==> src/rtl/writeback_unit.sv <==
`default_nettype none
// +----------------------------------------------------------------------+
// | writeback_unit: shares the register-file write port between ALU and  |
// | load results; tracks pending loads per register for decode stalls.   |
// | Optional feature macro: WB_MISALIGN_TRAP_EN (misaligned-load trap).  |
// | Revision: 1.0                                                        |
// +----------------------------------------------------------------------+
module writeback_unit #(
   parameter int DATA_WIDTH   = 32,
   parameter int ADDR_WIDTH   = 5,
   parameter int REG_COUNT    = 32,
   parameter int LD_DEPTH     = 4,
   parameter int STARVE_LIMIT = 3
) (
   input  logic                  clk,
   input  logic                  rst_n,
   input  logic                  alu_valid_i,
   input  logic [ADDR_WIDTH-1:0] alu_rd_i,
   input  logic [DATA_WIDTH-1:0] alu_data_i,
   output logic                  alu_stall_o,
   input  logic                  ld_issue_valid_i,
   output logic                  ld_issue_ready_o,
   input  logic [ADDR_WIDTH-1:0] ld_rd_i,
   input  logic [2:0]            ld_funct3_i,
   input  logic [1:0]            ld_byte_off_i,
   input  logic                  mem_rsp_valid_i,
   output logic                  mem_rsp_ready_o,
   input  logic [DATA_WIDTH-1:0] mem_rsp_data_i,
   output logic                  rf_we_o,
   output logic [ADDR_WIDTH-1:0] rf_wr_addr_o,
   output logic [DATA_WIDTH-1:0] rf_wr_data_o,
   output logic [REG_COUNT-1:0]  busy_o,
   output logic                  misalign_o
);

   localparam int c_ptr_w = (LD_DEPTH > 1) ? $clog2(LD_DEPTH) : 1;
   localparam int c_cnt_w = (STARVE_LIMIT > 0) ? $clog2(STARVE_LIMIT + 1) : 1;
   localparam int c_ent_w = ADDR_WIDTH + 5;
   localparam logic [c_ptr_w:0]   c_fifo_full  = (c_ptr_w + 1)'(LD_DEPTH);
   localparam logic [c_cnt_w-1:0] c_starve_max = c_cnt_w'(STARVE_LIMIT);

   logic [c_ent_w-1:0]    fifo_q [LD_DEPTH];
   logic [c_ent_w-1:0]    fifo_d [LD_DEPTH];
   logic [c_ptr_w-1:0]    wr_ptr_q, wr_ptr_d, rd_ptr_q, rd_ptr_d;
   logic [c_ptr_w:0]      count_q, count_d;
   logic                  hold_valid_q, hold_valid_d;
   logic [ADDR_WIDTH-1:0] hold_rd_q, hold_rd_d;
   logic [DATA_WIDTH-1:0] hold_data_q, hold_data_d;
   logic                  hold_mis_q, hold_mis_d;
   logic [c_cnt_w-1:0]    starve_cnt_q, starve_cnt_d;
   logic                  rf_we_q, rf_we_d;
   logic [ADDR_WIDTH-1:0] rf_addr_q, rf_addr_d;
   logic [DATA_WIDTH-1:0] rf_data_q, rf_data_d;
   logic                  clr_valid_q, clr_valid_d;
   logic [ADDR_WIDTH-1:0] clr_rd_q, clr_rd_d;
   logic [REG_COUNT-1:0]  busy_q, busy_d;

   logic                  fifo_full, fifo_empty, issue_acc, rsp_acc;
   logic [ADDR_WIDTH-1:0] head_rd;
   logic [2:0]            head_f3;
   logic [1:0]            head_off;
   logic [7:0]            shift_b;
   logic [15:0]           shift_h;
   logic [DATA_WIDTH-1:0] fmt_data;
   logic                  fmt_mis;
   logic                  alu_want, hold_zero, hold_win, alu_win, hold_drain;
   logic [REG_COUNT-1:0]  set_mask, clr_mask;

   assign fifo_full        = (count_q == c_fifo_full);
   assign fifo_empty       = (count_q == '0);
   assign ld_issue_ready_o = !fifo_full && !(ld_rd_i != '0 && busy_q[ld_rd_i]);
   assign issue_acc        = ld_issue_valid_i && ld_issue_ready_o;
   assign mem_rsp_ready_o  = !fifo_empty && !hold_valid_q;
   assign rsp_acc          = mem_rsp_valid_i && mem_rsp_ready_o;
   assign {head_rd, head_f3, head_off} = fifo_q[rd_ptr_q];

   // Load formatting of the response against the tag at the FIFO head
   always_comb begin
      shift_b = 8'(mem_rsp_data_i >> {head_off, 3'b000});
      shift_h = 16'(mem_rsp_data_i >> {head_off[1], 4'b0000});
      case (head_f3)
         3'b000:  fmt_data = {{(DATA_WIDTH-8){shift_b[7]}}, shift_b};
         3'b100:  fmt_data = {{(DATA_WIDTH-8){1'b0}}, shift_b};
         3'b001:  fmt_data = {{(DATA_WIDTH-16){shift_h[15]}}, shift_h};
         3'b101:  fmt_data = {{(DATA_WIDTH-16){1'b0}}, shift_h};
         default: fmt_data = mem_rsp_data_i;
      endcase
`ifdef WB_MISALIGN_TRAP_EN
      fmt_mis = ((head_f3 == 3'b001 || head_f3 == 3'b101) && head_off[0]) ||
                (head_f3 == 3'b010 && head_off != 2'b00);
`else
      fmt_mis = 1'b0;
`endif
   end

   always_comb begin
      fifo_d   = fifo_q;
      wr_ptr_d = wr_ptr_q;
      rd_ptr_d = rd_ptr_q;
      count_d  = count_q;
      if (issue_acc) begin
         fifo_d[wr_ptr_q] = {ld_rd_i, ld_funct3_i, ld_byte_off_i};
         wr_ptr_d         = wr_ptr_q + c_ptr_w'(1);
      end
      if (rsp_acc) begin
         rd_ptr_d = rd_ptr_q + c_ptr_w'(1);
      end
      case ({issue_acc, rsp_acc})
         2'b10:   count_d = count_q + (c_ptr_w + 1)'(1);
         2'b01:   count_d = count_q - (c_ptr_w + 1)'(1);
         default: count_d = count_q;
      endcase
   end

   // A hold for r0 retires on its own without using the write port
   assign alu_want    = alu_valid_i && (alu_rd_i != '0);
   assign alu_stall_o = hold_valid_q && (starve_cnt_q == c_starve_max);
   assign hold_zero   = hold_valid_q && (hold_rd_q == '0);
   assign hold_win    = hold_valid_q && !hold_zero && (!alu_want || alu_stall_o);
   assign alu_win     = alu_want && !alu_stall_o && !hold_win;
   assign hold_drain  = hold_win || hold_zero;

   always_comb begin
      hold_valid_d = hold_valid_q;
      hold_rd_d    = hold_rd_q;
      hold_data_d  = hold_data_q;
      hold_mis_d   = hold_mis_q;
      starve_cnt_d = starve_cnt_q;
      if (rsp_acc) begin
         hold_valid_d = 1'b1;
         hold_rd_d    = head_rd;
         hold_data_d  = fmt_data;
         hold_mis_d   = fmt_mis;
      end else if (hold_drain) begin
         hold_valid_d = 1'b0;
      end
      if (!hold_valid_q || hold_drain) begin
         starve_cnt_d = '0;
      end else if (alu_win && starve_cnt_q != c_starve_max) begin
         starve_cnt_d = starve_cnt_q + c_cnt_w'(1);
      end
   end

   always_comb begin
      rf_we_d     = 1'b0;
      rf_addr_d   = rf_addr_q;
      rf_data_d   = rf_data_q;
      clr_valid_d = hold_win;
      clr_rd_d    = hold_rd_q;
      if (hold_win && !hold_mis_q) begin
         rf_we_d   = 1'b1;
         rf_addr_d = hold_rd_q;
         rf_data_d = hold_data_q;
      end else if (alu_win) begin
         rf_we_d   = 1'b1;
         rf_addr_d = alu_rd_i;
         rf_data_d = alu_data_i;
      end
   end

   // Busy bit clears in the cycle the register file captures the load
   always_comb begin
      set_mask = '0;
      clr_mask = '0;
      if (issue_acc && ld_rd_i != '0) begin
         set_mask[ld_rd_i] = 1'b1;
      end
      if (clr_valid_q) begin
         clr_mask[clr_rd_q] = 1'b1;
      end
      busy_d = (busy_q & ~clr_mask) | set_mask;
   end

   always_ff @(posedge clk or negedge rst_n) begin
      if (!rst_n) begin
         for (int i = 0; i < LD_DEPTH; i++) begin
            fifo_q[i] <= '0;
         end
         wr_ptr_q     <= '0;
         rd_ptr_q     <= '0;
         count_q      <= '0;
         hold_valid_q <= 1'b0;
         hold_rd_q    <= '0;
         hold_data_q  <= '0;
         hold_mis_q   <= 1'b0;
         starve_cnt_q <= '0;
         rf_we_q      <= 1'b0;
         rf_addr_q    <= '0;
         rf_data_q    <= '0;
         clr_valid_q  <= 1'b0;
         clr_rd_q     <= '0;
         busy_q       <= '0;
      end else begin
         fifo_q       <= fifo_d;
         wr_ptr_q     <= wr_ptr_d;
         rd_ptr_q     <= rd_ptr_d;
         count_q      <= count_d;
         hold_valid_q <= hold_valid_d;
         hold_rd_q    <= hold_rd_d;
         hold_data_q  <= hold_data_d;
         hold_mis_q   <= hold_mis_d;
         starve_cnt_q <= starve_cnt_d;
         rf_we_q      <= rf_we_d;
         rf_addr_q    <= rf_addr_d;
         rf_data_q    <= rf_data_d;
         clr_valid_q  <= clr_valid_d;
         clr_rd_q     <= clr_rd_d;
         busy_q       <= busy_d;
      end
   end

   assign rf_we_o      = rf_we_q;
   assign rf_wr_addr_o = rf_addr_q;
   assign rf_wr_data_o = rf_data_q;
   assign busy_o       = busy_q;
`ifdef WB_MISALIGN_TRAP_EN
   assign misalign_o   = hold_win && hold_mis_q;
`else
   assign misalign_o   = 1'b0;
`endif

endmodule
`default_nettype wire

==> config.mk <==
export PLATFORM = ihp-sg13g2
export DESIGN_NAME = writeback_unit
export DESIGN_NICKNAME = d
export VERILOG_FILES = /design/src/rtl/writeback_unit.sv
export SDC_FILE = /design/constraint.sdc
export NUM_CORES = 1
export LEC_CHECK = 0
export BUFFER_PORTS_ARGS = -buffer_cell sg13g2_buf_2
export CAP_MARGIN = 20
export CORE_AREA = 20 20 192 195
export CTS_CLUSTER_SIZE = 8
export DETAILED_ROUTE_END_ITERATION = 8
export DIE_AREA = 0 0 212 215
export PLACE_DENSITY = 0.69
export SLEW_MARGIN = 20
export SYNTH_ARGS = -nofsm -noshare
export SYNTH_HDL_FRONTEND = slang
export SYNTH_SLANG_ARGS = --single-unit
==> constraint.sdc <==
create_clock -name clk -period 2.8 [get_ports clk]
set_clock_uncertainty 0.2 [all_clocks]
set_input_delay 0.28 -clock clk [delete_from_list [all_inputs] [get_ports clk]]
set_output_delay 0.28 -clock clk [all_outputs]
set_load 0.05 [all_outputs]
======== Yosys cells after proc, flatten, opt, wreduce, memory -nomap -nowiden ========
Index checks and enable logic that the tools add are counted.
storage, ports and cells
  memories kept ........................... 0
  output and inout bits ................... 74
  register bits ........................... 163
  bits of input ports ..................... 84
  memory bits (read-only) ................. 0
  logic and storage cells ................. 107
  RAM bits ................................ 0
  latch bits .............................. 0
cells by class
  bitwise operators ....................... 5
  reduce and logical (&&, ||, !) cells .... 37
  $add $sub $neg .......................... 5
  eq/ne operators ......................... 8
  muxes and demuxes ....................... 26
  divide/modulo/power cells ............... 0
  shift operators ......................... 2
  multiply operators ...................... 0
  magnitude comparators ................... 7
operator list
  cell                   number
  $mux W32               4
  $pmux W32 S4           1
  $bwmux W40             1
  $and A32 B32 Y32       1
  $not A32 Y32           1
  $or A32 B32 Y32        1
  $shr A32 B5 Y16        1
  $shr A32 B5 Y8         1
  $mux W10               3
  $bmux W10 S2           1
  $demux W10 S2          1
  $logic_and A1 B1 Y1    17
  $lt A5 B6 Y1 const B   2
  $demux W1 S5           2
  $ge A5 B1 Y1 const B   2
  $mux W5                2
  $reduce_bool A5 Y1     2
  $eq A3 B3 Y1 const B   3
  $logic_not A1 Y1       8
  $reduce_bool A2 Y1     4
  $mux W1                7
  $add A2 B1 Y2 const B  3
  $ge A3 B3 Y1 const B   2
  $logic_not A3 Y1       2
  13 further kinds       18

======== Logic depth before layout (Yosys ltp) ========
  depth in word-level cells ............... 10
  gate-level depth with buffers ........... 11
  depth with buffers taken out ............ 7

======== Least setup slack after synthesis ========
Ideal clock, no wire load.
  kind .................................... input port to output port
  start point ............................. input port ld_rd_i[0]
  end point ............................... output port ld_issue_ready_o
  stages on the path ...................... 8
  path buffers ............................ 2
  arrival time ............................ 1.486 ns
  path slack .............................. 0.834 ns
  required time ........................... 2.320 ns
  path through ............................ buf_16 buf_16 mux4_1 nand3_1 nand4_1 a221oi_1 a21oi_2 a21oi_1
on the way
  word-level cells in the longest chain between the ends .. 5
  elaborated cells between the ends (all ways) .. 6
  classes of those cells .................. 2 x mux; 4 x reduce/logical
RTL lines
  what                           line  text
  start, declared                23    input logic [ADDR_WIDTH-1:0] ld_rd_i,
  $bmux W1 S5                    71    assign ld_issue_ready_o = !fifo_full && !(ld_rd_i != '0 && busy_q[ld_rd_i]);
  $mux W1 (implied by the code)  71
  $logic_and A1 B1 Y1 (*)        71
  $logic_not A1 Y1 (*)           71
  $logic_and A1 B1 Y1 (*)        71
  end, declared                  22    output logic ld_issue_ready_o,
Mark *: on every way between the ends. The rest lies on a longest branch, timed or not. The select of a mux whose other input is x is not followed.

======== Worst setup path in the final report ========
  start point ............................. input port ld_rd_i[3]
  end point ............................... output port ld_issue_ready_o
The elaborated chain is that of the path after synthesis.

==> summary.md <==
| Metric | Value |
|---|---|
| Fin area | 0.0185 sq mm |
| Footprint of the multi-input gates | 0.00551 sq mm |
| # setup viols final | 0 |
| Total track usage | 9.70% |
| FP Rows | 45 |
| Slew at the pin closest to its max-slew limit | 480 ps |
| Synth top area share | 55.8% |
| Crit start category | input pin |
| Post-CTS Resized | 0 |
| Worst path depth | 9 |
| Die ar. | 0.0456 sq mm |
| Seq/Total Area, Yosys | 55.8% |
| Hold Path Stages | 0 |
| CTS clk-pin slew, worst paths | 20 ps |
| Fillers | 1,374 |
| Die H | 215 microns |
| VDD IR max | 0.00621 V |
| Via density | 6.44 |
| GRT overflow | 0 |
| Die X | 212 microns |
| Fin Setup TNS | 0 ps |
| Max-fanout violation count | 1 |
| Metal2 WL | 17,500 microns |
| Status | finished, violations left |
| Hold Path Class | flip-flop to flip-flop |
| Critical path arrival | 1960 ps |
| Final hold violation count | 0 |
| Area of the core | 0.0292 sq mm |
| Post-DP Area | 0.0156 sq mm |
| Tap cells | 0 |
| Failing checks | fanout limit |
| Global-route wire length before repair | 50,000 microns |
| Net Count, Synth | 821 |
| Worst path slowest cell | dlygate4sd3_1 |
| Htree depth | 5 |
| Final Cycle Share | 87.2% |
| Post-CTS Hold Fix Bufs | 80 |
| Pwr Total | 0.0103 W |
| CP Class | input pin to primary output |
| Unrepaired setup endpoints after global routing | false |
| Reg2reg path depth | 7 |
| Drt wl/cell | 32.2 microns |
| Synth Warn # | 1 |
| Crit. End Element | primary output |
| Metal4 wire len | 1090 microns |
| Root Driver | buf_8 |
| Clock Tree Buf Depth | 3 |
| Area growth, synth to finish | 29.0% |
| Top post-synthesis cells by area | dfrbpq_1 (56%), mux2_1 (7.4%), a21oi_1 (5.1%) |
| CP top delay family | buffers and inverters |
| CTS tree | built |
| Crit-path cells | dlygate4sd3_1 -> buf_2 -> buf_1 -> and2_1 -> a221oi_1 -> a21oi_2 -> buf_1 -> a21oi_1 -> buf_2 |
| DRC errors left | 0 |
| Synth cell types | 33 |
| Final WL | 33,800 microns |
| DRT Pass-1 Iters | 4 |
| Layout cell share with drive strength beyond 1 | 20.9% |
| Worst Path Required | 2320 ps |
| Nets | 1,133 |
| Clk Latency, worst-skew pair | 370 ps |
| Detailed Place HPWL | 24,600 microns |
| Highest Signal Layer | Metal5 |
| Finished Layout Cells | 1,050 |
| Max-cap violations | 0 |
| # clock sinks | 163 |
| Peak Freq | 0.409 GHz |
| Buffers on Ports | 156 |
| Routability cong. | 0.571 |
| Slew Limit Fails | 0 |
| Largest net degree at the start of global routing | 17 |
| Final core utilization | 63.2% |
| I/O pin total | 158 |
| DRT antenna net count | 0 |
| Starting Density | 49.0% |
| Vias in the first global route | 6,841 |
| Largest area contributor in the netlist | dfrbpq_1 |
| Flops & latches, synth | 163 |
| Register area | 0.00799 sq mm |
| Slew HR | 80.8% |
| Mapped Area | 0.0143 sq mm |
| # Post-CTS Setup Buffers | 0 |
| ANT cells | 0 |
| Final critical-path required period | 2440 ps |
| Crit path max fanout | 8 |
| Synth Area per Inst | 19.4 sq um |
| Routed wl Metal3 | 15,200 microns |
| CTS buffer count | 49 |
| PwrDens | 560 mW/mm^2 |
| Post-Place Cells | 918 |
| Initial antenna violation count | 0 |
| Starting DRC count in detailed routing | 430 |
| Pleak | 835 nW |
| Vias | 6,759 |
| Synth Instances | 737 |
| Worst path max stage delay | 370 ps |
| WP buf/inv | 5 |
[flip-flops by register name, summed over array words and instances, names as in the netlist]
name          cells
rd_ptr_q          2
starve_cnt_q      2
clr_rd_q          5
rf_wr_addr_o      5
wr_ptr_q          2
count_q           3
clr_valid_q       1
hold_data_q      32
clr_rd_d          5
busy_o           32
hold_valid_q      1
fifo_q           40
rf_we_o           1
rf_wr_data_o     32
[report_power, final]
part / internal (W) / switching, W
clock: 0.00170 / 0.000770
combinational: 0.00130 / 0.00176
sequential: 0.00438 / 0.000435
[cell type report]
| cell class | instances | share of cell area, % |
|---|---|---|
| clock inverter | 3 | 0.0884 |
| sequential | 163 | 43.2 |
| inverter | 20 | 0.589 |
| clock buffer | 49 | 8.14 |
| tie | 1 | 0.0393 |
| multi-input combinational | 493 | 29.8 |
| timing repair buffer | 321 | 18.1 |
[layer usage]
layer	GRT usage, %	up-vias
Metal1	-	3375
Metal5	0	-
Metal4	0.386	5
Metal2	24.4	3196
Metal3	15.2	183
[per-stage QoR]
| stage | setup slack, ps | hold slack, ps |
|---|---|---|
| 2_1_floorplan | 834 | 9.17 |
| 3_3_place_gp | 400 | 33.6 |
| 3_5_place_dp | 324 | 31.8 |
| 4_1_cts | 372 | 8.31 |
| 5_1_grt | 271 | 31.9 |
| 6_report | 357 | 36.7 |
[cells in the mapped netlist (all sizes together)]
| library cell | number |
|---|---|
| and3 | 1 |
| xor2 | 1 |
| nand4 | 4 |
| buf | 60 |
| o21ai | 80 |
| nand3b | 8 |
| and2 | 29 |
| a21oi | 82 |
| mux2 | 64 |
| or4 | 2 |
| a21o | 4 |
| nor2b | 10 |
| nand2 | 45 |
| dfrbpq | 163 |
| inv | 20 |
| nand2b | 11 |
| a221oi | 2 |
| xnor2 | 4 |
| nor4 | 4 |
| nor2 | 62 |
| nand3 | 11 |
| tielo | 1 |
| a22oi | 44 |
| mux4 | 14 |
| nor3 | 11 |
[worst paths after layout]
kind	from	end	slack, ps
min	clr_rd_d[2]	clr_rd_q[2]	40
min reg2reg	clr_rd_d[2]	clr_rd_q[2]	40
max reg2reg	rd_ptr_q[0]	hold_data_q[8]	680
max	ld_rd_i[3]	ld_issue_ready_o	360
max in group asynchronous	rst_n	busy_o[31]	1280
min in group asynchronous	rst_n	fifo_q[1]	330
[worst register-to-register path, stage delays in order, from the launching register on]
cell           delay (ps)
dfrbpq_1              340
mux4_1                380
buf_1                 170
inv_1                 110
nand2_1               190
a22oi_1               130
dlygate4sd3_1         420
a22oi_1                60
[kinds of logic (layout without fill, tap and decap cells)]
group,Yosys count,count (layout),synth area share (%)
compound gates,212,212,14.2
xor+xnor,5,5,0.507
buf+inv,80,393,5.70
flops,163,163,55.8
mux,78,78,11.9
other cells,1,1,0.0507
simple gates,198,198,11.9
[cells in the final DEF, fill, tap and decap left out]
cell type	count
mux2_1	58
mux2_2	6
nand4_1	4
a221oi_1	2
nand3b_1	8
buf_8	33
and3_1	1
dfrbpq_1	163
nor4_1	2
nor2_1	62
nor3_2	2
nor3_1	9
dlygate4sd3_1	80
xnor2_1	4
mux4_1	14
buf_2	159
or4_1	2
a21o_1	4
a22oi_1	44
nand2_1	45
nand3_1	11
and2_1	29
a21oi_2	1
nand2b_1	11
tielo	1
buf_1	82
xor2_1	1
a21oi_1	81
nor4_2	2
nor2b_1	10
o21ai_1	80
buf_16	16
inv_1	23
Note: power is estimated with default switching activity, not from simulation.
